<file path="config.mk">
export PLATFORM = ihp-sg13g2
export DESIGN_NAME = goldschmidt_prenorm
export DESIGN_NICKNAME = d
export VERILOG_FILES = /design/src/rtl/goldschmidt_prenorm.sv
export SDC_FILE = /design/constraint.sdc
export NUM_CORES = 1
export LEC_CHECK = 0
export ABC_AREA = 1
export ABC_CLOCK_PERIOD_IN_PS = 1000
export BUFFER_PORTS_ARGS = -buffer_cell sg13g2_buf_2
export CELL_PAD_IN_SITES_DETAIL_PLACEMENT = 1
export CELL_PAD_IN_SITES_GLOBAL_PLACEMENT = 1
export CORE_ASPECT_RATIO = 1.5
export CORE_MARGIN = 30
export CORE_UTILIZATION = 37
export CTS_CLUSTER_DIAMETER = 150
export DETAILED_ROUTE_END_ITERATION = 8
export GPL_TIMING_DRIVEN = 0
export MAX_ROUTING_LAYER = Metal4
export PLACE_DENSITY = 0.86
export SETUP_SLACK_MARGIN = 0.5
export SLEW_MARGIN = 20
export SYNTH_ARGS = -nofsm -noshare
export SYNTH_HDL_FRONTEND = slang
export SYNTH_SLANG_ARGS = --single-unit
</file>
<file path="constraint.sdc">
create_clock -name clk -period 1 [get_ports clk]
set_input_delay 0.05 -clock clk [delete_from_list [all_inputs] [get_ports clk]]
set_output_delay 0.05 -clock clk [all_outputs]
set_load 0.01 [all_outputs]
</file>
<file path="src/rtl/goldschmidt_prenorm.sv">
// Operand pre-normaliser feeding goldschmidt_div: shifts each operand left
// until bit WIDTH-2 is set, reporting shift counts and zero flags.
module goldschmidt_prenorm #(
    parameter int WIDTH = 30,
    localparam int SW = $clog2(WIDTH)
) (
    input  logic             clk,
    input  logic             reset,
    input  logic             in_valid,
    output logic             in_ready,
    input  logic [WIDTH-2:0] num_in,
    input  logic [WIDTH-2:0] den_in,
    output logic             out_valid,
    input  logic             out_ready,
    output logic [WIDTH-1:0] numerator,
    output logic [WIDTH-1:0] denominator,
    output logic [SW-1:0]    nshift,
    output logic [SW-1:0]    dshift,
    output logic             num_zero,
    output logic             div_zero
);

    typedef enum logic [1:0] {
        IDLE,
        SHIFT,
        DONE
    } state_t;

    state_t state;
    logic   n_done;
    logic   d_done;

    // A zero operand has no leading one to find, so its flag stops it.
    assign n_done = numerator[WIDTH-2] | num_zero;
    assign d_done = denominator[WIDTH-2] | div_zero;

    always_ff @(posedge clk or negedge reset) begin
        if (!reset) begin
            state       <= IDLE;
            in_ready    <= 1'b1;
            out_valid   <= 1'b0;
            numerator   <= '0;
            denominator <= '0;
            nshift      <= '0;
            dshift      <= '0;
            num_zero    <= 1'b0;
            div_zero    <= 1'b0;
        end else begin
            unique case (state)
                IDLE: begin
                    if (in_valid) begin
                        numerator   <= {1'b0, num_in};
                        denominator <= {1'b0, den_in};
                        nshift      <= '0;
                        dshift      <= '0;
                        num_zero    <= (num_in == '0);
                        div_zero    <= (den_in == '0);
                        in_ready    <= 1'b0;
                        state       <= SHIFT;
                    end
                end
                SHIFT: begin
                    if (n_done && d_done) begin
                        out_valid <= 1'b1;
                        state     <= DONE;
                    end else begin
                        if (!n_done) begin
                            numerator <= numerator << 1;
                            nshift    <= nshift + SW'(1);
                        end
                        if (!d_done) begin
                            denominator <= denominator << 1;
                            dshift      <= dshift + SW'(1);
                        end
                    end
                end
                DONE: begin
                    if (out_ready) begin
                        out_valid <= 1'b0;
                        in_ready  <= 1'b1;
                        state     <= IDLE;
                    end
                end
                default: begin
                    out_valid <= 1'b0;
                    in_ready  <= 1'b1;
                    state     <= IDLE;
                end
            endcase
        end
    end

endmodule
</file>
==> metrics.txt, run 1 <==
# TYPE chip_impl_metric gauge
chip_impl_metric{name="synth_area_per_cell",unit="µm²"} 14.5
chip_impl_metric{name="final_hold_viol_count",unit=""} 0
chip_impl_metric{name="complex_gate_fraction_of_the_synthesized_area",unit="%"} 10.8
chip_impl_metric{name="globalRoutemetal2Util",unit="%"} 24.2
chip_impl_metric{name="groute.usage.overall",unit="%"} 12.4
chip_impl_metric{name="cts_buffers",unit=""} 17
chip_impl_metric{name="period_minus_slack",unit="ns"} 1.36
chip_impl_metric{name="p_int",unit="W"} 0.0169
chip_impl_metric{name="yosys_register_bits",unit=""} 76
chip_impl_metric{name="routability_driven_placement_congestion_ratio",unit=""} 0.720
chip_impl_metric{name="setup_viol",unit=""} 76
chip_impl_metric{name="n_tap_cell",unit=""} 0
chip_impl_metric{name="dieHeight",unit="µm"} 238
chip_impl_metric{name="worstPathMaxFanout",unit=""} 3
chip_impl_metric{name="via_count",unit=""} 5354
chip_impl_metric{name="final_hpwl_from_detailed_placement",unit="mm"} 19.2
chip_impl_metric{name="route.detailed.drc",unit=""} 0
chip_impl_info{name="status",value="finished with violations"} 1
chip_impl_metric{name="synthesis.instances",unit=""} 538
chip_impl_metric{name="share_of_post_route_cells_with_drive_strength_above_1",unit="%"} 51.1
chip_impl_metric{name="drtPass1Iterations",unit=""} 4
chip_impl_metric{name="floorplan.die_area",unit="µm²"} 42400
chip_impl_metric{name="clock_latency",unit="ns"} 0.30
chip_impl_info{name="synth_top_area_cell",value="sg13g2_dfrbpq_1"} 1
chip_impl_info{name="critPathLaunchType",value="register"} 1
chip_impl_metric{name="yosysWarningCount",unit=""} 1
chip_impl_metric{name="clock_power_share",unit="%"} 14.6
chip_impl_metric{name="fmaxAchievable",unit="MHz"} 736
chip_impl_metric{name="ioPinCount",unit=""} 136
chip_impl_metric{name="area_of_combinational_cells_with_multiple_inputs",unit="µm²"} 3600
chip_impl_metric{name="least_margin_pin_slew",unit="ns"} 0.251
chip_impl_metric{name="fraction_of_power_consumed_by_sequential_logic",unit="%"} 27.9
chip_impl_metric{name="switching_share",unit="%"} 33.2
chip_impl_info{name="violations_in_the_final_reports",value="max-fanout violations, negative setup slack"} 1
chip_impl_metric{name="horiz_die_dim",unit="µm"} 178
chip_impl_metric{name="leakage_power",unit="nW"} 494
chip_impl_metric{name="worst_setup_hold_path_clk_slew",unit="ns"} 0.03
chip_impl_metric{name="drv_cap",unit=""} 0
chip_impl_metric{name="antenna_cells_inserted",unit=""} 0
chip_impl_metric{name="grt_first_pass_wirelength",unit="mm"} 41.9
chip_impl_metric{name="p_comb_share",unit="%"} 57.4
chip_impl_metric{name="total_power",unit="W"} 0.0253
chip_impl_metric{name="count_of_h_tree_levels_built_during_cts",unit=""} 4
chip_impl_metric{name="ir_worst_vdd",unit="mV"} 32.2
chip_impl_info{name="synth.area.top_cells",value="sg13g2_dfrbpq_1, sg13g2_nand2_2, sg13g2_nand2_1, sg13g2_o21ai_1, sg13g2_nor2_1"} 1
chip_impl_metric{name="wl_metal2",unit="mm"} 17.8
chip_impl_metric{name="routed_wl",unit="mm"} 32.4
chip_impl_metric{name="fill_cells",unit=""} 1279
chip_impl_metric{name="initial_core_utilization",unit="%"} 37.9
chip_impl_metric{name="clkSinkCount",unit=""} 76
chip_impl_info{name="worst-setup-path-type",value="reg2reg"} 1
chip_impl_metric{name="synth-simple-area-share",unit="%"} 31.7
chip_impl_metric{name="max-slew-margin-rel",unit="%"} 90.0
chip_impl_metric{name="timing.final.crit_share",unit="%"} 136
chip_impl_metric{name="fp-row-count",unit=""} 46
chip_impl_metric{name="first_global_vias",unit=""} 5142
chip_impl_metric{name="globalRoutemetal3Util",unit="%"} 12.4
chip_impl_info{name="min-delay-path-class",value="in2reg"} 1
chip_impl_metric{name="io_buffer_count",unit=""} 135
chip_impl_metric{name="antenna_violating_nets_post_route",unit=""} 0
chip_impl_metric{name="power_per_cell_area",unit="nW/µm²"} 1840
chip_impl_metric{name="signal_arrival_time_at_the_worst_endpoint",unit="ns"} 1.54
chip_impl_metric{name="netlist_area",unit="µm²"} 7790
chip_impl_metric{name="synth-seq-area-share",unit="%"} 47.8
chip_impl_info{name="synth_comb_area_leader",value="simple AND/OR/NAND/NOR gates"} 1
chip_impl_metric{name="max_fanout_violation_count",unit=""} 1
chip_impl_info{name="setup.worst_path.end_class",value="register"} 1
chip_impl_metric{name="timing.critical_path.required",unit="ns"} 1.18
chip_impl_info{name="synth_most_common_cell",value="sg13g2_nand2_1"} 1
chip_impl_metric{name="place.detailed.instances",unit=""} 713
chip_impl_metric{name="global_route.overflow_total",unit=""} 0
chip_impl_metric{name="xor_xnor_fraction_of_synth_area",unit="%"} 0.186
chip_impl_info{name="synth_flop_cell",value="sg13g2_dfrbpq_1"} 1
chip_impl_info{name="buffer_cell_driving_the_clock_tree_root",value="sg13g2_buf_8"} 1
chip_impl_metric{name="detailedRoute.firstIterationViolations",unit=""} 361
chip_impl_metric{name="maximum_number_of_pins_on_one_net_before_global_route_repair",unit=""} 17
chip_impl_metric{name="routed_wire_length_per_instance",unit="µm"} 37.0
chip_impl_metric{name="finalClockSkew",unit="ns"} 0.00963
chip_impl_metric{name="totalNegativeSetupSlack",unit="ns"} -19.33
chip_impl_metric{name="syn2layout_area_growth",unit="%"} 75.7
chip_impl_metric{name="antenna_found_initial",unit=""} 0
chip_impl_metric{name="post-synth-top-area-fraction",unit="%"} 47.8
chip_impl_metric{name="count_of_placed_standard_cells_in_the_final_layout_fillers_left_out",unit=""} 875
chip_impl_metric{name="layout.nets",unit=""} 925
chip_impl_metric{name="netSwitchingPower",unit="W"} 0.00838
chip_impl_metric{name="slew_violations",unit=""} 0
chip_impl_metric{name="final_critical_path_setup_slack",unit="ns"} -0.358
chip_impl_info{name="tritoncts_clock_tree",value="built"} 1
chip_impl_metric{name="synth_cell_type_count",unit=""} 22
chip_impl_metric{name="seq_area",unit="µm²"} 3860
chip_impl_metric{name="grt_util_metal4",unit="%"} 0.542
chip_impl_metric{name="detailroute.wirelength.metal3",unit="mm"} 12.5
chip_impl_info{name="setup_repair_after_global_routing_missed_its_margin",value="true"} 1
chip_impl_metric{name="cts_buffer_depth",unit=""} 2
chip_impl_metric{name="synth_fp_nets",unit=""} 600
chip_impl_info{name="netlist_top_cells_count",value="sg13g2_nand2_1, sg13g2_dfrbpq_1, sg13g2_nor2_1"} 1
chip_impl_metric{name="core_region_area",unit="µm²"} 20500
chip_impl_metric{name="metal4_wirelength",unit="mm"} 2.04
chip_impl_info{name="grt-busiest-layer",value="Metal2"} 1
chip_impl_metric{name="post_drt_via_cell_ratio",unit=""} 6.12
chip_impl_metric{name="yosys-mux-area-fraction",unit="%"} 0
per-layer routing:
metal | vias to the layer above | part of all wire (%)
Metal5 | - | 0
Metal3 | 255 | 39
Metal2 | 2664 | 55
Metal1 | 2435 | -
Metal4 | 0 | 6.3
final timing paths:
kind | startpoint | end | slack (ns) | cells past startpoint
max in group asynchronous | reset | denominator[28]$_DFFE_PN0P_ | 0.53 | 4
setup reg to reg | state[0]$_DFFE_PN0P_ | out_valid$_DFFE_PN0P_ | -0.36 | 14
min in group asynchronous | reset | numerator[5]$_DFFE_PN0P_ | 0.06 | 2
hold reg to reg | numerator[29]$_DFFE_PN0P_ | numerator[29]$_DFFE_PN0P_ | 0.28 | 1
hold / removal | num_in[0] | numerator[0]$_DFFE_PN0P_ | 0.03 | 4
setup / recovery | state[0]$_DFFE_PN0P_ | out_valid$_DFFE_PN0P_ | -0.36 | 14
flip-flops by register name (all words and copies together), names as in the netlist:
name         count
denominator     30
div_zero         1
dshift           5
in_ready         1
nshift           5
num_zero         1
numerator       30
out_valid        1
state            2
power by group through the flow:
stage               combinational (W)  sequential, W  clock, W
floorplan                     0.00461        0.00675         0
global placement              0.00704        0.00661         0
detailed placement            0.00773        0.00665         0
CTS                            0.0122        0.00694   0.00366
global route                   0.0153        0.00715   0.00383
finish                         0.0145        0.00706   0.00370
placed cells by master (no fill, tap or decap):
| cell | synthesis | routed |
|---|---|---|
| sg13g2_nand2_2 | 63 | 73 |
| sg13g2_dlygate4sd3_1 | 0 | 2 |
| sg13g2_xor2_1 | 1 | 1 |
| sg13g2_nor2b_1 | 8 | 5 |
| sg13g2_nand3_1 | 40 | 40 |
| sg13g2_nand2_1 | 78 | 68 |
| sg13g2_nand4_1 | 3 | 3 |
| sg13g2_nand2b_1 | 17 | 17 |
| sg13g2_a21oi_2 | 0 | 26 |
| sg13g2_inv_1 | 49 | 51 |
| sg13g2_nor3_2 | 0 | 3 |
| sg13g2_o21ai_1 | 60 | 60 |
| sg13g2_buf_8 | 3 | 97 |
| sg13g2_buf_1 | 7 | 119 |
| sg13g2_dfrbpq_2 | 0 | 74 |
| sg13g2_dfrbpq_1 | 76 | 2 |
| sg13g2_inv_4 | 0 | 2 |
| sg13g2_inv_2 | 1 | 1 |
| sg13g2_a21o_1 | 1 | 1 |
| sg13g2_a21oi_1 | 31 | 5 |
| sg13g2_nor3_1 | 6 | 3 |
| sg13g2_nor2_1 | 68 | 50 |
| sg13g2_buf_2 | 11 | 97 |
| sg13g2_buf_16 | 3 | 37 |
| sg13g2_nor2b_2 | 0 | 3 |
| sg13g2_nand3b_1 | 1 | 1 |
| sg13g2_nor2_2 | 3 | 21 |
| sg13g2_buf_4 | 8 | 13 |
per-stage QoR:
| step | util [%] | hold slack (ns) | instance area, µm² | setup WS (ns) |
|---|---|---|---|---|
| after detailed placement | 45.5 | 0.249 | 9350 | -0.650 |
| after floorplan | - | 0.147 | 7830 | 0.00759 |
| final | 66.7 | 0.0335 | 13700 | -0.358 |
| after CTS | 62.0 | 0.0000782 | 12700 | -0.193 |
| after global routing | 66.7 | 0.0267 | 13700 | -0.411 |
| after global placement | 44.1 | 0.238 | 9060 | -0.305 |
final cells by class:
cell class              instances  share of cell area, %
inverters                      50                   2.08
flip-flops and latches         76                   28.2
repair buffers                306                   31.9
plain buffers                  32                   5.41
clock inverters                 4                  0.159
clock buffers                  27                   6.00
multi-input cells             380                   26.3
what timing repair did:
action / 4_1_cts / 5_1_grt
hold buffers: 2 / 0
endpoints found under the hold margin: 1 / 0
gates resized for setup: 255 / 91
setup buffers: 93 / 36
setup endpoints to repair: 210 / 165
pin swaps: 7 / 13
cell families (layout without fill, tap and decap cells):
group / after synthesis / in the layout
and+or+nand+nor: 287 / 287
AOI/OAI and AO/OA: 92 / 92
buffers and inverters: 82 / 419
xor gates and xnor gates: 1 / 1
DFF: 76 / 76
worst max-delay path: stages (launching register included):
cell	delay, ns
sg13g2_dfrbpq_2	0.20
sg13g2_inv_4	0.03
sg13g2_buf_2	0.07
sg13g2_buf_2	0.07
sg13g2_buf_2	0.07
sg13g2_buf_2	0.08
sg13g2_buf_1	0.07
sg13g2_buf_1	0.07
sg13g2_buf_1	0.07
sg13g2_buf_1	0.07
sg13g2_nand3b_1	0.15
sg13g2_buf_2	0.13
sg13g2_nand2_2	0.05
sg13g2_nand2_2	0.06
sg13g2_nand2_1	0.03
Note: power is estimated with default switching activity, not from simulation.
==> run 2: changes to the inputs <==
--- a/config.mk
+++ b/config.mk
@@ -10,7 +10,6 @@
 export BUFFER_PORTS_ARGS = -buffer_cell sg13g2_buf_2
 export CELL_PAD_IN_SITES_DETAIL_PLACEMENT = 1
 export CELL_PAD_IN_SITES_GLOBAL_PLACEMENT = 1
-export CORE_ASPECT_RATIO = 1.5
 export CORE_MARGIN = 30
 export CORE_UTILIZATION = 37
 export CTS_CLUSTER_DIAMETER = 150
==> run 2 against run 1 <==
  * The flow still finishes with violations (max-fanout violations, negative setup slack)
  * Clock power up 2%
  * Global-route usage increased by 1.3 points
  * Highest routed layer unchanged
  * Via count grew 7.7%
  * Critical endpoint is now in_ready$_DFFE_PN1P_
==> metrics.txt, run 2 (synthesized netlist as in run 1, its figures left out) <==
# TYPE chip_impl_metric gauge
chip_impl_info{name="status",value="finished with violations"} 1
chip_impl_info{name="violations_in_the_final_reports",value="max-fanout violations, negative setup slack"} 1
chip_impl_metric{name="fp-row-count",unit=""} 38
chip_impl_metric{name="worstPathMaxFanout",unit=""} 3
chip_impl_metric{name="share_of_post_route_cells_with_drive_strength_above_1",unit="%"} 52.2
chip_impl_metric{name="leakage_power",unit="nW"} 488
chip_impl_metric{name="finalClockSkew",unit="ns"} 0.0116
chip_impl_metric{name="detailedRoute.firstIterationViolations",unit=""} 608
chip_impl_metric{name="grt_first_pass_wirelength",unit="mm"} 45.7
chip_impl_metric{name="clock_latency",unit="ns"} 0.30
chip_impl_metric{name="floorplan.die_area",unit="µm²"} 42100
chip_impl_metric{name="routed_wire_length_per_instance",unit="µm"} 41.6
chip_impl_metric{name="core_region_area",unit="µm²"} 20800
chip_impl_metric{name="final_hpwl_from_detailed_placement",unit="mm"} 19.0
chip_impl_metric{name="slew_violations",unit=""} 0
chip_impl_metric{name="final_critical_path_setup_slack",unit="ns"} -0.437
chip_impl_metric{name="layout.nets",unit=""} 930
chip_impl_metric{name="max_fanout_violation_count",unit=""} 1
chip_impl_metric{name="count_of_h_tree_levels_built_during_cts",unit=""} 4
chip_impl_metric{name="ir_worst_vdd",unit="mV"} 24.7
chip_impl_metric{name="least_margin_pin_slew",unit="ns"} 0.297
chip_impl_info{name="layout_commonest_cell",value="sg13g2_buf_1"} 1
chip_impl_info{name="tritoncts_clock_tree",value="built"} 1
chip_impl_metric{name="maximum_number_of_pins_on_one_net_before_global_route_repair",unit=""} 17
chip_impl_metric{name="io_buffer_count",unit=""} 135
chip_impl_info{name="buffer_cell_driving_the_clock_tree_root",value="sg13g2_buf_8"} 1
chip_impl_metric{name="initial_core_utilization",unit="%"} 37.5
chip_impl_metric{name="global_route.overflow_total",unit=""} 0
chip_impl_metric{name="r2r.worst_path.cells",unit=""} 14
chip_impl_info{name="setup.worst_path.end_class",value="register"} 1
chip_impl_metric{name="post_drt_via_cell_ratio",unit=""} 6.55
chip_impl_metric{name="cts_buffers",unit=""} 17
chip_impl_metric{name="n_tap_cell",unit=""} 0
chip_impl_metric{name="routed_wl",unit="mm"} 36.6
chip_impl_info{name="critPathLaunchType",value="register"} 1
chip_impl_metric{name="period_minus_slack",unit="ns"} 1.44
chip_impl_metric{name="signal_arrival_time_at_the_worst_endpoint",unit="ns"} 1.62
chip_impl_metric{name="max-slew-margin-rel",unit="%"} 88.2
chip_impl_metric{name="fill_cells",unit=""} 1274
chip_impl_metric{name="groute.usage.overall",unit="%"} 13.7
chip_impl_metric{name="antenna_cells_inserted",unit=""} 0
chip_impl_metric{name="pre_cts_slack",unit="ns"} -0.622
chip_impl_metric{name="antenna_violating_nets_post_route",unit=""} 0
chip_impl_metric{name="routability_driven_placement_congestion_ratio",unit=""} 0.652
chip_impl_metric{name="final_area",unit="µm²"} 14000
chip_impl_metric{name="drv_cap",unit=""} 0
chip_impl_metric{name="syn2layout_area_growth",unit="%"} 80.0
chip_impl_metric{name="setup_viol",unit=""} 76
chip_impl_metric{name="first_global_vias",unit=""} 5396
chip_impl_metric{name="via_count",unit=""} 5768
chip_impl_info{name="top_regs",value="denominator (30), numerator (30)"} 1
chip_impl_metric{name="ioPinCount",unit=""} 136
chip_impl_metric{name="fmaxAchievable",unit="MHz"} 696
chip_impl_metric{name="horiz_die_dim",unit="µm"} 205
chip_impl_info{name="setup_repair_after_global_routing_missed_its_margin",value="true"} 1
chip_impl_metric{name="dpl-instance-area",unit="µm²"} 9360
chip_impl_info{name="min-delay-path-class",value="in2reg"} 1
chip_impl_metric{name="timing.final.crit_share",unit="%"} 144
chip_impl_metric{name="timing.critical_path.required",unit="ns"} 1.18
chip_impl_metric{name="clkSinkCount",unit=""} 76
chip_impl_metric{name="antenna_found_initial",unit=""} 0
chip_impl_metric{name="worstHoldPathCells",unit=""} 4
chip_impl_metric{name="worst_setup_hold_path_clk_slew",unit="ns"} 0.03
chip_impl_metric{name="route.detailed.drc",unit=""} 0
chip_impl_metric{name="final_hold_viol_count",unit=""} 0
chip_impl_metric{name="dieHeight",unit="µm"} 205
chip_impl_metric{name="cts_buffer_depth",unit=""} 2
chip_impl_metric{name="drtPass1Iterations",unit=""} 5
chip_impl_metric{name="power_per_cell_area",unit="nW/µm²"} 1910
chip_impl_info{name="worst-setup-path-type",value="reg2reg"} 1
chip_impl_info{name="most-common-layout-cells",value="sg13g2_buf_1, sg13g2_buf_2, sg13g2_buf_8"} 1
## run 2: metrics by stage
stage | setup TNS [ns] | instances | util (%) | total power [W] | hold WS (ns)
final | -23.24 | 881 | 67.6 | 0.0268 | 0.0216
after global routing | -27.27 | 881 | 67.6 | 0.0277 | 0.00947
after CTS | -10.46 | 844 | 63.3 | 0.0236 | -0.00484
after detailed placement | -34.55 | 714 | 45.1 | 0.0143 | 0.269
after global placement | -24.38 | 673 | 43.7 | 0.0136 | 0.266
after floorplan | 0 | 538 | - | 0.0114 | 0.147
## run 2: path summary, 6_finish.rpt
kind / from / endpoint / slack, ns
min in group asynchronous: reset / numerator[28]$_DFFE_PN0P_ / 0.25
hold / removal: den_in[9] / denominator[9]$_DFFE_PN0P_ / 0.02
setup reg to reg: state[0]$_DFFE_PN0P_ / in_ready$_DFFE_PN1P_ / -0.44
max in group asynchronous: reset / numerator[8]$_DFFE_PN0P_ / 0.51
hold reg to reg: numerator[1]$_DFFE_PN0P_ / numerator[1]$_DFFE_PN0P_ / 0.33
setup / recovery: state[0]$_DFFE_PN0P_ / in_ready$_DFFE_PN1P_ / -0.44
## run 2: worst max-delay path: stages, from the launching register on
cell	delay [ns]
sg13g2_dfrbpq_2	0.20
sg13g2_inv_4	0.03
sg13g2_buf_1	0.07
sg13g2_buf_1	0.08
sg13g2_buf_1	0.07
sg13g2_buf_2	0.07
sg13g2_buf_2	0.07
sg13g2_buf_2	0.06
sg13g2_buf_2	0.06
sg13g2_buf_2	0.07
sg13g2_buf_2	0.07
sg13g2_nand3b_1	0.17
sg13g2_o21ai_1	0.12
sg13g2_o21ai_1	0.12
sg13g2_nand2_1	0.06
## run 2: metal layers
| metal | share of wire (%) | track usage (%) | routed length [µm] | up-vias |
|---|---|---|---|---|
| Metal4 | 9.1 | 0.753 | 3330 | 0 |
| Metal3 | 34 | 12.1 | 12500 | 401 |
| Metal1 | - | - | - | 2443 |
| Metal2 | 57 | 28.8 | 20800 | 2924 |
| Metal5 | 0 | - | 0 | - |
## run 2: cell type report
type	count	area [µm²]	share of cell area [%]
Timing Repair Buffer	311	4480	31.9
Sequential cell	76	3860	27.5
Multi-Input combinational cell	380	3640	25.9
Clock inverter	4	21.8	0.155
Inverter	50	281	2.00
Clock buffer	28	829	5.91
Buffer	32	922	6.57
## run 2: timing repair
item | 4_1_cts | 5_1_grt
hold buffers | 4 | 0
hold endpoints to repair | 4 | 0
endpoints found under the setup margin | 202 | 158
gates resized for setup | 293 | 76
setup buffers | 94 | 37
pin swaps | 11 | 20
## run 2: report_power, final
part           total, W  internal [W]  switching (W)
clock network   0.00379       0.00253        0.00126
logic            0.0160       0.00891        0.00707
registers       0.00706       0.00618       0.000874
total            0.0268        0.0176        0.00920
==> run 3: changes to the inputs <==
--- a/config.mk
+++ b/config.mk
@@ -12,9 +12,11 @@
 export CELL_PAD_IN_SITES_GLOBAL_PLACEMENT = 1
 export CORE_MARGIN = 30
 export CORE_UTILIZATION = 37
+export CTS_BUF_LIST = sg13g2_buf_8
 export CTS_CLUSTER_DIAMETER = 150
 export DETAILED_ROUTE_END_ITERATION = 8
 export GPL_TIMING_DRIVEN = 0
+export HOLD_SLACK_MARGIN = 0.1
 export MAX_ROUTING_LAYER = Metal4
 export PLACE_DENSITY = 0.86
 export SETUP_SLACK_MARGIN = 0.5
==> run 3 against run 2 <==
  * The flow still finishes with violations (max-fanout violations, negative setup slack)
  * Clock skew is 0.0042 ns lower
  * Global-route usage is 0.48 points lower
  * Sequential power is 1% higher
  * Flip-flop and latch count stayed put
  * Non-clock buffer count is 10 lower
  * Total power is 4.9% lower
  * Critical endpoint unchanged
  * Largest power group unchanged
  * Highest routed layer unchanged
==> metrics.txt, run 3 (synthesized netlist as in run 1, its figures left out) <==
# TYPE chip_impl_metric gauge
chip_impl_info{name="tritoncts_clock_tree",value="built"} 1
chip_impl_metric{name="share_of_post_route_cells_with_drive_strength_above_1",unit="%"} 52.7
chip_impl_metric{name="drtPass1Iterations",unit=""} 4
chip_impl_metric{name="signal_arrival_time_at_the_worst_endpoint",unit="ns"} 1.50
chip_impl_metric{name="final_core_util",unit="%"} 66.3
chip_impl_info{name="setup.worst_path.end_class",value="register"} 1
chip_impl_metric{name="cts_buffers",unit=""} 17
chip_impl_metric{name="syn2layout_area_growth",unit="%"} 76.6
chip_impl_metric{name="timing.reg2reg.setup_slack",unit="ns"} -0.38
chip_impl_metric{name="setup_viol",unit=""} 76
chip_impl_info{name="holdCritStartpoint",value="den_in[0]"} 1
chip_impl_metric{name="leakage_power",unit="nW"} 496
chip_impl_metric{name="io_buffer_count",unit=""} 135
chip_impl_metric{name="least_margin_pin_slew",unit="ns"} 0.199
chip_impl_info{name="crit_slowest_cell",value="sg13g2_dfrbpq_2"} 1
chip_impl_info{name="top_regs",value="denominator (30), numerator (30)"} 1
chip_impl_metric{name="post_drt_via_cell_ratio",unit=""} 6.39
chip_impl_metric{name="fmaxAchievable",unit="MHz"} 722
chip_impl_metric{name="grt_first_pass_wirelength",unit="mm"} 44.2
chip_impl_info{name="r2r-start",value="state[0]$_DFFE_PN0P_"} 1
chip_impl_info{name="worstReg2RegEnd",value="in_ready$_DFFE_PN1P_"} 1
chip_impl_metric{name="dieHeight",unit="µm"} 205
chip_impl_metric{name="power_per_cell_area",unit="nW/µm²"} 1850
chip_impl_metric{name="routed_wl",unit="mm"} 34.6
chip_impl_metric{name="route.detailed.drc",unit=""} 0
chip_impl_metric{name="core_region_area",unit="µm²"} 20800
chip_impl_metric{name="worstPathMaxFanout",unit=""} 3
chip_impl_metric{name="worstHoldPathCells",unit=""} 3
chip_impl_metric{name="antenna_found_initial",unit=""} 0
chip_impl_metric{name="antenna_violating_nets_post_route",unit=""} 0
chip_impl_metric{name="timing.final.crit_share",unit="%"} 138
chip_impl_metric{name="r2r.worst_path.cells",unit=""} 14
chip_impl_metric{name="floorplan.die_area",unit="µm²"} 42100
chip_impl_metric{name="first_global_vias",unit=""} 5260
chip_impl_metric{name="horiz_die_dim",unit="µm"} 205
chip_impl_metric{name="worst-path-buf-inv",unit=""} 10
chip_impl_metric{name="detailedRoute.firstIterationViolations",unit=""} 541
chip_impl_info{name="layout_commonest_cell",value="sg13g2_buf_8"} 1
chip_impl_metric{name="ir_worst_vdd",unit="mV"} 23.3
chip_impl_metric{name="slowest_delay",unit="ns"} 0.21
chip_impl_metric{name="fp-row-count",unit=""} 38
chip_impl_info{name="worst_path_dominant_cell_family",value="buffers and inverters"} 1
chip_impl_metric{name="initial_core_utilization",unit="%"} 37.5
chip_impl_metric{name="clock_latency",unit="ns"} 0.24
chip_impl_metric{name="count_of_h_tree_levels_built_during_cts",unit=""} 4
chip_impl_metric{name="max_fanout_violation_count",unit=""} 1
chip_impl_info{name="buffer_cell_driving_the_clock_tree_root",value="sg13g2_buf_8"} 1
chip_impl_info{name="end_of_the_worst_hold_path",value="denominator[0]$_DFFE_PN0P_"} 1
chip_impl_metric{name="ioPinCount",unit=""} 136
chip_impl_info{name="cpMostUsedCell",value="sg13g2_buf_1"} 1
chip_impl_info{name="min-delay-path-class",value="in2reg"} 1
chip_impl_info{name="critPathLaunchType",value="register"} 1
chip_impl_metric{name="final_hpwl_from_detailed_placement",unit="mm"} 19.0
chip_impl_metric{name="final_hold_viol_count",unit=""} 0
chip_impl_info{name="critical_path.cell_chain",value="inv_4 -> buf_1 -> buf_1 -> buf_1 -> buf_1 -> buf_1 -> buf_1 -> buf_1 -> buf_1 -> buf_1 -> nand3b_1 -> o21ai_1 -> o21ai_1 -> nand2_1"} 1
chip_impl_metric{name="globalRoutemetal3Util",unit="%"} 11.7
chip_impl_metric{name="max-slew-margin-rel",unit="%"} 92.0
chip_impl_info{name="setup_repair_after_global_routing_missed_its_margin",value="true"} 1
chip_impl_metric{name="period_minus_slack",unit="ns"} 1.38
chip_impl_metric{name="layout.nets",unit=""} 920
chip_impl_metric{name="maximum_number_of_pins_on_one_net_before_global_route_repair",unit=""} 17
chip_impl_info{name="grt-busiest-layer",value="Metal2"} 1
chip_impl_metric{name="antenna_cells_inserted",unit=""} 0
chip_impl_metric{name="via_count",unit=""} 5570
chip_impl_info{name="worst-setup-path-type",value="reg2reg"} 1
chip_impl_metric{name="drv_cap",unit=""} 0
chip_impl_metric{name="n_tap_cell",unit=""} 0
chip_impl_metric{name="final_critical_path_setup_slack",unit="ns"} -0.384
chip_impl_metric{name="groute.usage.overall",unit="%"} 13.2
chip_impl_info{name="violations_in_the_final_reports",value="max-fanout violations, negative setup slack"} 1
chip_impl_metric{name="worst_setup_hold_path_clk_slew",unit="ns"} 0.04
chip_impl_metric{name="global_route.overflow_total",unit=""} 0
chip_impl_metric{name="total_power",unit="W"} 0.0255
chip_impl_metric{name="routed_wire_length_per_instance",unit="µm"} 39.7
chip_impl_metric{name="routability_driven_placement_congestion_ratio",unit=""} 0.652
chip_impl_metric{name="grt_util_metal4",unit="%"} 1.35
chip_impl_metric{name="clkSinkCount",unit=""} 76
chip_impl_metric{name="finalClockSkew",unit="ns"} 0.00740
chip_impl_info{name="most-common-layout-cells",value="sg13g2_buf_8, sg13g2_buf_1, sg13g2_nand2_2, sg13g2_buf_2, sg13g2_dfrbpq_2"} 1
chip_impl_metric{name="globalRoutemetal2Util",unit="%"} 27.0
chip_impl_metric{name="slew_violations",unit=""} 0
chip_impl_metric{name="cts_buffer_depth",unit=""} 2
chip_impl_info{name="status",value="finished with violations"} 1
chip_impl_metric{name="timing.critical_path.required",unit="ns"} 1.12
[run 3: how the worst max path moves through the flow]
stage                    startpoint                           to  slack, ns  depth (start not counted)
3_5_place_dp   state[0]$_DFFE_PN0P_     numerator[9]$_DFFE_PN0P_      -0.62                         13
5_1_grt        state[0]$_DFFE_PN0P_         in_ready$_DFFE_PN1P_      -0.50                         14
6_report       state[0]$_DFFE_PN0P_         in_ready$_DFFE_PN1P_      -0.38                         14
4_1_cts        state[0]$_DFFE_PN0P_     numerator[3]$_DFFE_PN0P_      -0.19                         13
3_3_place_gp                  reset  denominator[29]$_DFFE_PN0P_      -0.30                          1
2_1_floorplan  state[0]$_DFFE_PN0P_        nshift[1]$_DFFE_PN0P_      0.008                         11
[run 3: layer usage]
metal / wire, µm / share of wire (%)
Metal2: 19100 / 55
Metal3: 12200 / 35
Metal4: 3270 / 9.5
Metal5: 0 / 0
[run 3: repair_timing]
item / in CTS / in global routing
gates resized for setup: 320 / 58
setup buffers: 87 / 38
hold endpoints to repair: 35 / 13
setup endpoints to repair: 221 / 160
pin swaps: 16 / 10
[run 3: layout make-up]
cell class	count	area, µm²
clock buffer	17	401
timing repair buffer	301	4590
inverter	50	287
fill	1321	6990
buffer	32	905
sequential	76	3850
multi-input combinational	380	3640
clock inverter	15	81.6
[run 3: stage by stage]
stage	area [µm²]	hold slack (ns)	cells	TNS [ns]	setup WS, ns
floorplan	7830	0.147	538	0	0.00759
global placement	9060	0.266	673	-24.38	-0.304
detailed placement	9360	0.269	714	-34.55	-0.622
CTS	13000	0.0229	833	-10.51	-0.187
global route	13800	0.0432	871	-25.37	-0.499
finish	13800	0.0416	871	-20.85	-0.384
[run 3: tightest hold or removal path: cells and delay by family]
kind                   cells  cell delay [ns]
AOI/OAI and AO/OA          1             0.05
and+or+nand+nor            1             0.06
buffers and inverters      1             0.08
[run 3: where the power goes]
group | internal (W) | switching, W
logic | 0.00921 | 0.00684
registers | 0.00618 | 0.000961
clock network | 0.00128 | 0.00103
